$ cat src/rtl/dbg_run_control.sv
// Debug run-control engine: halt / multi-cycle step / resume across CHANNELS
// gated clock domains, with an enabled-cycle counter, a cycle breakpoint and
// a halt-cause report. All outputs are registered clock enables and status.
//
//   state   | meaning
//   --------+------------------------------------------------------------
//   ST_RUN  | free running; halt_req or breakpoint hit stops the core
//   ST_HALT | controlled channels gated; waiting for step_req / resume_req
//   ST_STEP | controlled channels enabled while the remaining count runs down
module dbg_run_control #(
   parameter int CHANNELS = 1,
   parameter int STEP_W   = 8,
   parameter int CYC_W    = 32
) (
   input  logic                sys_clk,
   input  logic                dbg_rst,
   input  logic                halt_req,
   input  logic                step_req,
   input  logic                resume_req,
   input  logic [STEP_W-1:0]   step_count,
   input  logic [CHANNELS-1:0] chan_mask,
   input  logic                bp_en,
   input  logic [CYC_W-1:0]    bp_cycle,
   input  logic                cyc_clr,
   output logic [CHANNELS-1:0] clk_en,
   output logic                halted,
   output logic [1:0]          halt_cause,
   output logic                step_done,
   output logic [CYC_W-1:0]    cyc_count
);

   typedef enum logic [1:0] {
      ST_RUN  = 2'd0,
      ST_HALT = 2'd1,
      ST_STEP = 2'd2
   } state_t;

   localparam logic [1:0] CAUSE_RUN  = 2'b00;
   localparam logic [1:0] CAUSE_REQ  = 2'b01;
   localparam logic [1:0] CAUSE_STEP = 2'b10;
   localparam logic [1:0] CAUSE_BP   = 2'b11;

   state_t              state, state_nxt;
   logic [CHANNELS-1:0] mask, mask_nxt;
   logic [STEP_W-1:0]   remaining, remaining_nxt;
   logic [1:0]          cause_nxt;
   logic                done_nxt;
   logic [CYC_W-1:0]    cyc_nxt;
   logic [CHANNELS-1:0] clk_en_nxt;
   logic                bp_hit;

   // Next-state, counters and registered-output precompute.
   always_comb begin
      state_nxt     = state;
      mask_nxt      = mask;
      remaining_nxt = remaining;
      cause_nxt     = halt_cause;
      done_nxt      = 1'b0;

      // The counter still increments when the hit fires, so it lands exactly on
      // bp_cycle; a clearing edge is not an incrementing edge and cannot hit.
      bp_hit = bp_en && (bp_cycle != '0) && !cyc_clr &&
               (cyc_count == (bp_cycle - CYC_W'(1)));

      if (cyc_clr)
         cyc_nxt = '0;
      else if (state != ST_HALT)
         cyc_nxt = cyc_count + CYC_W'(1);
      else
         cyc_nxt = cyc_count;

      case (state)
         ST_RUN: begin
            if (halt_req) begin
               state_nxt = ST_HALT;
               mask_nxt  = chan_mask;
               cause_nxt = CAUSE_REQ;
            end else if (bp_hit) begin
               state_nxt = ST_HALT;
               cause_nxt = CAUSE_BP;
            end
         end
         ST_HALT: begin
            if (step_req && (step_count != '0)) begin
               state_nxt     = ST_STEP;
               remaining_nxt = step_count;
               cause_nxt     = CAUSE_RUN;
            end else if (resume_req) begin
               state_nxt = ST_RUN;
               cause_nxt = CAUSE_RUN;
            end
         end
         ST_STEP: begin
            if (halt_req) begin
               state_nxt     = ST_HALT;
               remaining_nxt = '0;
               cause_nxt     = CAUSE_REQ;
            end else begin
               remaining_nxt = remaining - STEP_W'(1);
               if (remaining == STEP_W'(1)) begin
                  state_nxt = ST_HALT;
                  cause_nxt = CAUSE_STEP;
                  done_nxt  = 1'b1;
               end
            end
         end
         default: begin
            state_nxt = ST_RUN;
         end
      endcase

      // Enables are registered from the next state so gating tracks the transition edge.
      clk_en_nxt = ~mask_nxt | {CHANNELS{state_nxt != ST_HALT}};
   end

   // State and output registers with synchronous active-low reset.
   always_ff @(posedge sys_clk) begin
      if (!dbg_rst) begin
         state      <= ST_RUN;
         mask       <= '1;
         remaining  <= '0;
         clk_en     <= '1;
         halted     <= 1'b0;
         halt_cause <= CAUSE_RUN;
         step_done  <= 1'b0;
         cyc_count  <= '0;
      end else begin
         state      <= state_nxt;
         mask       <= mask_nxt;
         remaining  <= remaining_nxt;
         clk_en     <= clk_en_nxt;
         halted     <= (state_nxt == ST_HALT);
         halt_cause <= cause_nxt;
         step_done  <= done_nxt;
         cyc_count  <= cyc_nxt;
      end
   end

endmodule

$ cat config.mk
export PLATFORM = ihp-sg13g2
export DESIGN_NAME = dbg_run_control
export DESIGN_NICKNAME = d
export VERILOG_FILES = /design/src/rtl/dbg_run_control.sv
export SDC_FILE = /design/constraint.sdc
export NUM_CORES = 1
export LEC_CHECK = 0
export BUFFER_PORTS_ARGS = -buffer_cell sg13g2_buf_2
export CAP_MARGIN = 20
export CORE_ASPECT_RATIO = 1.4
export CORE_MARGIN = 17
export CORE_UTILIZATION = 47
export DETAILED_ROUTE_END_ITERATION = 6
export MAX_ROUTING_LAYER = Metal4
export PLACE_DENSITY = 0.82
export SYNTH_ARGS = -nofsm -noshare
export SYNTH_HDL_FRONTEND = slang
export SYNTH_SLANG_ARGS = --single-unit
$ cat constraint.sdc
create_clock -name sys_clk -period 2.9 [get_ports sys_clk]
set_input_delay 0.435 -clock sys_clk [delete_from_list [all_inputs] [get_ports sys_clk]]
set_output_delay 0.435 -clock sys_clk [all_outputs]
set_load 0.05 [all_outputs]
==> After elaboration in Yosys (flattened, before gate mapping) <==
Index checks and enable logic that the tools add are counted.
W data, S select, Z words.
{ "totals": {"ff_bits": 48, "in_bits": 48, "output_inout_bits": 37} }
{ "classes": {"add_sub_neg": 3, "n_eq_ne": 11, "mux": 20, "bitwise": 4, "n_reduce_logical": 14} }
{ "op_table": {"columns": ["operator", "n"], "rows": [
  ["$add A32 B1 Y32 const B", 1],
  ["$eq A32 B32 Y1", 1],
  ["$reduce_bool A32 Y1", 1],
  ["$sub A32 B1 Y32 const B", 1],
  ["$mux W2", 12],
  ["$mux W8", 2],
  ["$pmux W8 S2", 1],
  ["$pmux W2 S3", 2],
  ["$ne A3 B3 Y1 const B", 3],
  ["$eq A8 B1 Y1 const B", 1],
  ["$reduce_bool A8 Y1", 1],
  ["$sub A8 B1 Y8 const B", 1],
  ["$eq A2 B1 Y1 const B", 2],
  ["$logic_and A1 B1 Y1", 4],
  ["$ne A2 B1 Y1 const B", 2],
  ["$reduce_and A4 Y1", 1],
  ["$mux W1", 3],
  ["$not A1 Y1", 3],
  ["$reduce_bool A3 Y1", 1],
  ["$reduce_or A3 Y1", 1],
  ["$eq A2 B2 Y1 const B", 1],
  ["$logic_not A2 Y1", 1],
  ["$ne A2 B2 Y1 const B", 1],
  ["$reduce_and A2 Y1", 1],
  ["other kinds (4)", 4]
]} }

==> Logic depth before layout (Yosys ltp) <==
Gate-level depths: netlist of the first run.
{ "logic_depth": {"word_depth": 9, "mapped_depth": 10, "mapped_depth_nobuf": 8} }

==> Least setup slack after synthesis of the first run <==
Ideal clock, no wire load.
{ "synth_path": {"path_type": "input -> register", "from": "input port bp_cycle[13]", "to": "register halt_cause[0]", "arrival_time_ps": 1913, "required_time_ps": 2778, "slack_ps": 865, "stages": 9, "n_path_buf": 1, "cell_sequence": "or4_2 > or4_1 > buf_1 > nor3_2 > mux2_1 > a221oi_1 > and4_1 > a21o_2 > mux2_1"} }
{ "synth_between": {"elab_chain_cells": 6} }
{ "synth_rtl": {"columns": ["item", "line", "rtl"], "rows": [
  ["start, declared", "23", "input logic [CYC_W-1:0] bp_cycle,"],
  ["parallel branches: the longest is 3 deep, another holds $sub A32 B1 Y32", null, null],
  ["$logic_and A1 B1 Y1 (*)", "62", "bp_hit = bp_en && (bp_cycle != '0) && !cyc_clr &&"],
  ["$ne A3 B3 Y1 (no line) (*)", null, null],
  ["$reduce_and A4 Y1 (no line) (*)", null, null],
  ["end signal, assigned", "133", "halt_cause <= cause_nxt;"],
  ["end, declared", "27", "output logic [1:0] halt_cause,"]
]} }
Mark *: on every way between the ends.
A chain may end at the register's enable or synchronous reset.

==> Worst setup path after layout of the first run <==
{ "layout_path": {"from": "input port bp_cycle[4]", "to": "register halt_cause[1]"} }
The elaborated chain is that of the path after synthesis.

==> run metrics, run 1 <==
register bit count reported by yosys=47; Vias per Instance=between 6 and 7; top cells by area, synth=dfrbpq_1 35%, xnor2_1 7.7%, nor2_1 6.3%; max-fanout violation count=0; sequential share of the synthesized area=0.3473; CTS tree=built; setup bufs post-CTS=0; total negative slack=0 ns; sw frac=0.1829; Congestion Overflow GR=0; hold crit path type=register to register; CORE AREA=around 14000 µm²; ANT cells=0; Die Height=between 150 and 200 µm; Slew headroom=0.8488; maximum vdd drop=about 4000 µV; WP data required=3.02 ns; hold path endpoint=remaining[3]$_SDFFE_PN0P_; WP data arrival=approximately 2.3 ns; critical path, cell by cell=buf_2 -> buf_1 -> or4_2 -> nor4_2 -> nand4_1 -> o21ai_1 -> and4_1 -> and4_1 -> a21o_2 -> mux2_1; Post-Route WL=between 10000 and 15000 µm; # fillers=around 800; vias in the first global route=about 3500; final setup fails=0; DR WL/cell=~24 µm; dpl hpwl=11720 µm; multi-input combinational cell area=3879 µm²; post-CTS resize count=0; Crit path max-delay family=simple AND/OR/NAND/NOR gates; reg-to-reg endpoint=cyc_count[31]$_SDFFE_PP0P_; clock root buffer=buf_4; worst slew pin tran=0.3791 ns; Final Non-Filler Cells=between 500 and 600; cell mode on critical path=and4_1; P_int=1.062 mW; final hold vios=0; global-route wire length before repair=around 22000 µm; Detail Route Antenna Nets=0; drt first pass iters=4; clock sinks=47; Num CTS Buffers=9; Port Buffer Count=between 80 and 90; Seq pwr share=0.688; Setup crit start kind=input pin; Tcrit/Tclk final=0.7382; Clock power frac=0.198; minimum clock period=roughly 2.1 ns; area leader, netlist=dfrbpq_1; Setup Crit Path Kind=input pin to register; R2R Setup Slk=1.00 ns; Sequential Area=2302 µm²; initial antenna violation count=0; DIE WIDTH=roughly 130 µm; Yosys top cell area share=0.3473; total track usage=0.1154; Hold Crit Depth=2; CP endpoint kind=register; # H-tree levels=3; critical path's slowest cell=nand4_1; reg2reg path depth=8; # rows=36; Clock transition at path regs=about 0.040 ns; final slew viol count=0; worst-path fanout max=6; # hold bufs at CTS=0; worst skew pair latency=between 0.2 and 0.25 ns; status=finished, final reports clean; Netlist cell types=39; DRC violations left=0; Mapped Area=about 6600 µm²; power density cells=between 150 and 200 nW/µm²; commonest non-fill, non-tap cell in the layout=buf_2; Starting Density=0.4880; min-delay src=remaining[3]$_SDFFE_PN0P_; R2R Path Start=state[1]$_SDFF_PN0_; share of cells above drive strength 1=0.1858; clk buf depth=2; Layout Nets=about 630; CP bufs+invs=2; largest net degree at the start of global routing=9; Vias=3472; Leakage=approximately 400 nW; Comb pwr share=0.114; slowest cell delay on critical path=just over 0.3 ns; Ys Warns=1; RSZ-0062 raised after global routing=no; synthesized instance count=454; DR iter-0 viols=a little under 300; placer congestion estimate=between 0.6 and 0.7; f_max=around 470 MHz; Area Overhead vs Synth=14.40%; net switching power=about 0.24 mW; Die ar.=around 23000 µm²; most frequent cells in the layout=84 x buf_2, 58 x nor2_1, 47 x dfrbpq_1, 47 x tiehi, 35 x xnor2_1; placed instance count=566; clk_skew=0.01156 ns; max-cap viol count=0; Avg Cell Area, Syn=about 15 µm²; total I/O pin count=85; Well Taps=0
==> worst reg2reg max path: cells and delay by family (launching register included) <==
kind	cells	stage delay, ns
DFF	1	0.23
and+or+nand+nor	7	1.42
xor gates and xnor gates	1	0.12
==> layout make-up <==
type / instances / share of cell area
clock buffer: 9 / 0.01722
sequential: 47 / 0.3036
multi-input combinational: 362 / 0.5115
timing repair buffer: 96 / 0.1120
tie: 47 / 0.04498
inverter: 14 / 0.01005
clock inverter: 1 / 0.0007177
==> Yosys cell counts, drive strengths merged <==
master,instances
a21o,4
a21oi,14
a221oi,7
a22oi,4
and2,14
and3,10
and4,4
buf,30
dfrbpq,47
inv,14
mux2,9
nand2,33
nand2b,11
nand3,10
nand3b,6
nand4,14
nor2,58
nor2b,10
nor3,23
nor4,23
o21ai,23
or2,9
or3,8
or4,9
tiehi,1
xnor2,35
xor2,24
==> per-layer routing <==
metal / global-route usage / share of wire / vias up / wire, µm
Metal1: - / - / 1808 / -
Metal2: 0.2322 / 0.58 / 1528 / 8055
Metal3: 0.1076 / 0.37 / 136 / 5099
Metal4: 0.008527 / 0.058 / 0 / 809
Metal5: - / 0 / - / 0
==> registers in the layout, summed over array words and instances, names as in the netlist <==
signal and count:
halt_cause 2, state 2, remaining 8, cyc_count 32
mask 1, clk_en 1, step_done 1
==> worst max-delay path by stage <==
stage,from,end,depth (start not counted)
final,bp_cycle[4],halt_cause[1]$_SDFFE_PN0P_,10
after global routing,bp_cycle[4],halt_cause[1]$_SDFFE_PN0P_,10
after detailed placement,bp_cycle[4],halt_cause[1]$_SDFFE_PN0P_,10
after CTS,bp_cycle[4],halt_cause[1]$_SDFFE_PN0P_,10
after floorplan,bp_cycle[13],halt_cause[0]$_SDFFE_PN0P_,9
after global placement,bp_cycle[4],halt_cause[1]$_SDFFE_PN0P_,10
==> power groups by stage <==
| stage | Clock, mW | Combinational [mW] | Sequential, mW |
|---|---|---|---|
| after floorplan | 0 | 0.0935 | 0.911 |
| after global placement | 0 | 0.140 | 0.905 |
| after detailed placement | 0 | 0.145 | 0.906 |
| after CTS | 0.269 | 0.146 | 0.893 |
| after global routing | 0.291 | 0.164 | 0.894 |
| final | 0.258 | 0.148 | 0.894 |
==> cell families (layout without fill, tap and decap cells) <==
group / count (synthesis) / count (layout) / share of synthesized area
xor gates and xnor gates: 59 / 59 / 0.1292
and+or+nand+nor: 242 / 242 / 0.3509
buffers and inverters: 44 / 120 / 0.06650
muxes: 9 / 9 / 0.02463
AOI/OAI and AO/OA: 52 / 52 / 0.08044
other: 1 / 47 / 0.001095
DFF: 47 / 47 / 0.3473
==> through the flow <==
stage | instance area [µm²] | setup slack (ns) | hold WS (ns) | total power [mW] | util
after floorplan | 6964 | 0.8649 | 0.2712 | 1.005 | -
after global placement | 7448 | 0.6273 | 0.2865 | 1.045 | 0.5482
after detailed placement | 7448 | 0.5268 | 0.2893 | 1.051 | 0.5482
after CTS | 7584 | 0.7787 | 0.3016 | 1.308 | 0.5582
after global routing | 7584 | 0.6208 | 0.3167 | 1.348 | 0.5582
final | 7584 | 0.7593 | 0.2961 | 1.300 | 0.5582
Power figures use the tool's default switching activity.
==> run 2, diff against run 1 <==
--- a/config.mk
+++ b/config.mk
@@ -12,7 +12,7 @@
 export CORE_UTILIZATION = 47
 export DETAILED_ROUTE_END_ITERATION = 6
 export MAX_ROUTING_LAYER = Metal4
-export PLACE_DENSITY = 0.82
+export PLACE_DENSITY = 0.85
 export SYNTH_ARGS = -nofsm -noshare
 export SYNTH_HDL_FRONTEND = slang
 export SYNTH_SLANG_ARGS = --single-unit
==> constraint.sdc (replaced) <==
create_clock -name sys_clk -period 1.9 [get_ports sys_clk]
set_input_delay 0.285 -clock sys_clk [delete_from_list [all_inputs] [get_ports sys_clk]]
set_output_delay 0.285 -clock sys_clk [all_outputs]
set_load 0.05 [all_outputs]
==> run metrics, run 2 (synthesis gave the netlist of run 1 again) <==
Setup Crit Path Kind=input pin to register; Post-DP Area=7715 µm² (+3.6%); dpl hpwl=12150 µm (+3.7%); final slew viol count=0 (unchanged); # fillers=771 (-3.3%); max-cap viol count=0 (unchanged); Post-Route WL=14480 µm (+3.7%); # rows=36 (unchanged); DR iter-0 viols=374 (+27%); status=finished, final reports clean; Slew headroom=0.8648 (+0.01601); WP data arrival=1.93 ns (-0.33 ns); clock sinks=47 (unchanged); Biggest register=cyc_count; max reg flops=32 (unchanged); Congestion Overflow GR=0 (unchanged); ANT cells=0 (unchanged); DR WL/cell=23.74 µm (-2.1%); vias in the first global route=3506 (+0.52%); CP endpoint kind=register; post-CTS resize count=0 (unchanged); final setup margin=0.09111 ns (-0.6681 ns); power density cells=253.9 nW/µm² (+48%); Starting Density=0.4880 (unchanged); Placement Setup Slack=-0.07719 ns (-0.6040 ns); post-route cell area=7851 µm² (+3.5%); WP data required=2.02 ns (-1.00 ns); Die ar.=23450 µm² (unchanged); max-fanout violation count=0 (unchanged); hold crit path type=input pin to register; Vias per Instance=6.020 (-0.13%); global-route wire length before repair=22900 µm (+2.5%); Clock transition at path regs=0.05 ns (about the same); largest registers=cyc_count: 32 flops, remaining: 8 flops; share of cells above drive strength 1=0.1836 (-0.002157); placer congestion estimate=0.6247 (-3.5%); total track usage=0.1183 (+0.002910); Util after Layout=0.5779 (+0.01963); largest net degree at the start of global routing=9 (unchanged); Leakage=386.2 nW (-3.2%); DIE WIDTH=134.4 µm (unchanged); Setup crit start kind=input pin; Well Taps=0 (unchanged); hold slack final=0.2565 ns (-0.03965 ns); Die Height=174.5 µm (unchanged); Area Overhead vs Synth=18.42%; Metal4 WL=879 µm (+8.7%); WL Metal3=5354 µm (+5.0%); final hold vios=0 (unchanged); total I/O pin count=85 (unchanged); drt first pass iters=5 (+1); setup bufs post-CTS=0 (unchanged); worst slew pin tran=0.3390 ns (-0.04015 ns); final setup fails=0 (unchanged); clk buf depth=2 (unchanged); DRC violations left=0 (unchanged); f_max=around 550 MHz; clk_skew=0.005558 ns (-0.006002 ns); clock root buffer=buf_4; CORE AREA=13590 µm² (unchanged); wire length on Metal2=8249 µm (+2.4%); CTS tree=built; # hold bufs at CTS=0 (unchanged); most frequent cells in the layout=87 x buf_2, 58 x nor2_1, 47 x dfrbpq_1, 47 x tiehi, 41 x buf_1; worst skew pair latency=0.24 ns (about the same); minimum clock period=between 1.5 and 2 ns; Layout Nets=659 (+5.4%); worst-path fanout max=4 (-2); RSZ-0062 raised after global routing=no; # H-tree levels=3 (unchanged); commonest non-fill, non-tap cell in the layout=buf_2; maximum vdd drop=2489 µV (-39%); Num CTS Buffers=9 (unchanged); total negative slack=0 ns (unchanged); Vias=3672 (+5.8%); initial antenna violation count=0 (unchanged); Detail Route Antenna Nets=0 (unchanged); Tcrit/Tclk final=0.9520; Port Buffer Count=84 (unchanged)
run 2: changes by cell type in the layout (fill, tap and decap cells not counted), sizes merged:
cell and change:
buf +34
run 2: layer usage:
metal,part of all wire,vias to the layer above,GRT usage
Metal3,0.37,169,0.1059
Metal5,0,-,-
Metal2,0.57,1629,0.2494
Metal1,-,1874,-
Metal4,0.061,0,0.002907
run 2: worst paths after layout:
kind                              from                    endpoint  slack, ns  depth (start not counted)
max                       bp_cycle[13]  halt_cause[0]$_SDFFE_PN0P_       0.09                         10
min                            dbg_rst           clk_en$_SDFF_PN1_       0.26                          2
max reg2reg        state[1]$_SDFF_PN0_  cyc_count[31]$_SDFFE_PP0P_       0.20                          8
min reg2reg  remaining[3]$_SDFFE_PN0P_   remaining[3]$_SDFFE_PN0P_       0.32                          2
run 2: layout make-up:
type	count	area, µm²	area share
tie	47	341.1	0.04345
multi-input combinational	362	3879	0.4941
inverter	14	76.20	0.009706
clock inverter	1	5.443	0.0006933
sequential	47	2302	0.2933
clock buffer	9	130.6	0.01664
timing repair buffer	130	1116	0.1421
run 2: stage by stage:
step                      cells  total power [mW]
final                       610             1.993
after global routing        610             2.070
after CTS                   610             2.002
after detailed placement    600             1.613
after global placement      600             1.604
after floorplan             500             1.534
run 2: worst max-delay path: stages:
cell and delay, ns:
buf_2 0.07, buf_1 0.10, nor4_1 0.33, nand4_1 0.27, nor4_1 0.20, nor4_1 0.09, a221oi_1 0.11, and4_1 0.20
a21o_2 0.12, mux2_1 0.15
run 2: power breakdown:
| part | switching [mW] | total [mW] | internal [mW] |
|---|---|---|---|
| clock network | 0.216 | 0.392 | 0.176 |
| registers | 0.0112 | 1.36 | 1.35 |
| logic | 0.140 | 0.236 | 0.0968 |
==> run 3, diff against run 2 <==
--- a/config.mk
+++ b/config.mk
@@ -10,6 +10,7 @@
 export CORE_ASPECT_RATIO = 1.4
 export CORE_MARGIN = 17
 export CORE_UTILIZATION = 47
+export CTS_BUF_LIST = sg13g2_buf_16
 export DETAILED_ROUTE_END_ITERATION = 6
 export MAX_ROUTING_LAYER = Metal4
 export PLACE_DENSITY = 0.85
==> run metrics, run 3 (synthesis gave the netlist of run 1 again) <==
WP data required=1.95 ns (-0.07 ns); WP data arrival=1.85 ns (-0.08 ns); slowest cell delay on critical path=0.23 ns (-0.10 ns); # fillers=741 (-3.9%); DIE WIDTH=134.4 µm (unchanged); clock sinks=47 (unchanged); vias in the first global route=3533 (+0.77%); DR iter-0 viols=262 (-30%); Placement Setup Slack=-0.07719 ns (unchanged); Starting Density=0.4880 (unchanged); Setup crit start kind=input pin; Die ar.=23450 µm² (unchanged); Clock transition at path regs=0.02 ns (-0.03 ns); most frequent cells in the layout=88 x buf_2, 58 x nor2_1, 47 x dfrbpq_1, 47 x tiehi, 41 x buf_1; clock root buffer=buf_16; final hold vios=0 (unchanged); worst skew pair latency=0.16 ns (-0.08 ns); minimum clock period=1.805 ns (-0.003401 ns); Setup Crit Path Kind=input pin to register; Util after Layout=0.5998 (+0.02190); Die Height=174.5 µm (unchanged); max-cap viol count=0 (unchanged); Layout Nets=660 (+0.15%); status=finished, final reports clean; total track usage=0.1203 (+0.002019); Congestion Overflow GR=0 (unchanged); Slew headroom=0.8664 (+0.001585); # rows=36 (unchanged); largest net degree at the start of global routing=9 (unchanged); final slew viol count=0 (unchanged); DRC violations left=0 (unchanged); CTS tree=built; max-fanout violation count=0 (unchanged); RSZ-0062 raised after global routing=no; largest registers=cyc_count: 32 flops, remaining: 8 flops; initial antenna violation count=0 (unchanged); f_max=553.9 MHz (+0.19%); hold crit path type=register to register; clk_skew=0.003486 ns (-0.002072 ns); Well Taps=0 (unchanged); Port Buffer Count=84 (unchanged); placer congestion estimate=0.6247 (unchanged); max reg flops=32 (unchanged); Post-Route WL=14680 µm (+1.4%); Tcrit/Tclk final=0.9503 (-0.001790); Detail Route Antenna Nets=0 (unchanged); critical path, cell by cell=buf_2 -> or3_1 -> buf_1 -> buf_1 -> or4_1 -> nor4_1 -> nor4_1 -> a221oi_1 -> and4_1 -> a21o_2 -> mux2_1; DR WL/cell=24.03 µm (+1.2%); commonest non-fill, non-tap cell in the layout=buf_2; Vias=3654 (-0.49%); hold slack final=0.3147 ns (+0.05824 ns); # H-tree levels=3 (unchanged); Vias per Instance=5.980 (-0.65%); multi-input combinational cell area=3890 µm² (+0.28%); CP endpoint kind=register; critical path's slowest cell=or4_1; total I/O pin count=85 (unchanged); ANT cells=0 (unchanged); share of cells above drive strength 1=0.1866 (+0.002973); Biggest register=cyc_count; worst-path fanout max=4 (unchanged); clk buf depth=2 (unchanged); CORE AREA=13590 µm² (unchanged); Sequential Area=2302 µm² (unchanged); Num CTS Buffers=9 (unchanged); final setup margin=0.09452 ns (+0.003401 ns); Area Overhead vs Synth=22.91%; Leakage=379.7 nW (-1.7%); global-route wire length before repair=23170 µm (+1.2%); worst slew pin tran=0.3350 ns (-0.003975 ns); final setup fails=0 (unchanged); dpl hpwl=12150 µm (unchanged); power density cells=319.2 nW/µm² (+26%); drt first pass iters=5 (unchanged); maximum vdd drop=3099 µV (+25%)
==> run 3: changes by cell type in the layout (fill, tap and decap cells not counted) <==
| cell | delta |
|---|---|
| buf_16 | +9 |
| buf_4 | -9 |
| buf_2 | +1 |
| nor4_1 | -1 |
| nor4_2 | +1 |
==> run 3: worst max-delay path: cells and delay by family <==
kind | cells | cell delay [ns]
compound gates | 2 | 0.23
buf+inv | 3 | 0.25
mux | 1 | 0.16
simple gates | 5 | 0.92
==> run 3: area by class of cell <==
| cell class | count | area share |
|---|---|---|
| Timing Repair Buffer | 131 | 0.1381 |
| Multi-Input combinational cell | 362 | 0.4774 |
| Sequential cell | 47 | 0.2826 |
| Clock inverter | 1 | 0.0006680 |
| Clock buffer | 9 | 0.05010 |
| Tie cell | 47 | 0.04186 |
| Inverter | 14 | 0.009352 |
==> run 3: what timing repair did <==
| item | CTS | global route |
|---|---|---|
| gates resized for setup | 0 | 1 |
| endpoints found under the setup margin | 0 | 2 |
| hold buffers | 0 | 0 |
| endpoints found under the hold margin | 0 | 0 |
| setup buffers | 0 | 1 |
==> run 3: worst paths after layout <==
| kind | cells past startpoint | end | slack (ns) | from |
|---|---|---|---|---|
| max | 11 | halt_cause[0]$_SDFFE_PN0P_ | 0.09 | bp_cycle[8] |
| min | 2 | remaining[3]$_SDFFE_PN0P_ | 0.31 | remaining[3]$_SDFFE_PN0P_ |
| max reg2reg | 8 | cyc_count[31]$_SDFFE_PP0P_ | 0.20 | state[1]$_SDFF_PN0_ |
| min reg2reg | 2 | remaining[3]$_SDFFE_PN0P_ | 0.31 | remaining[3]$_SDFFE_PN0P_ |
==> run 3: per-stage QoR <==
| stage | power [mW] | cell area (µm²) | TNS (ns) | instances |
|---|---|---|---|---|
| after floorplan | 1.534 | 6964 | 0 | 500 |
| after global placement | 1.604 | 7715 | -0.06446 | 600 |
| after detailed placement | 1.613 | 7715 | -0.1662 | 600 |
| after CTS | 2.614 | 8129 | 0 | 610 |
| after global routing | 2.676 | 8148 | 0 | 611 |
| final | 2.601 | 8148 | 0 | 611 |
==> run 3: per-layer routing <==
layer / routed length (µm) / GRT usage
Metal4: 892 / 0.004845
Metal5: 0 / -
Metal2: 8435 / 0.2537
Metal3: 5352 / 0.1062
==> run 3: power by group <==
part / internal (mW) / switching [mW] / total [mW]
Clock: 0.689 / 0.301 / 0.990
Sequential: 1.36 / 0.0113 / 1.37
Combinational: 0.0969 / 0.141 / 0.238
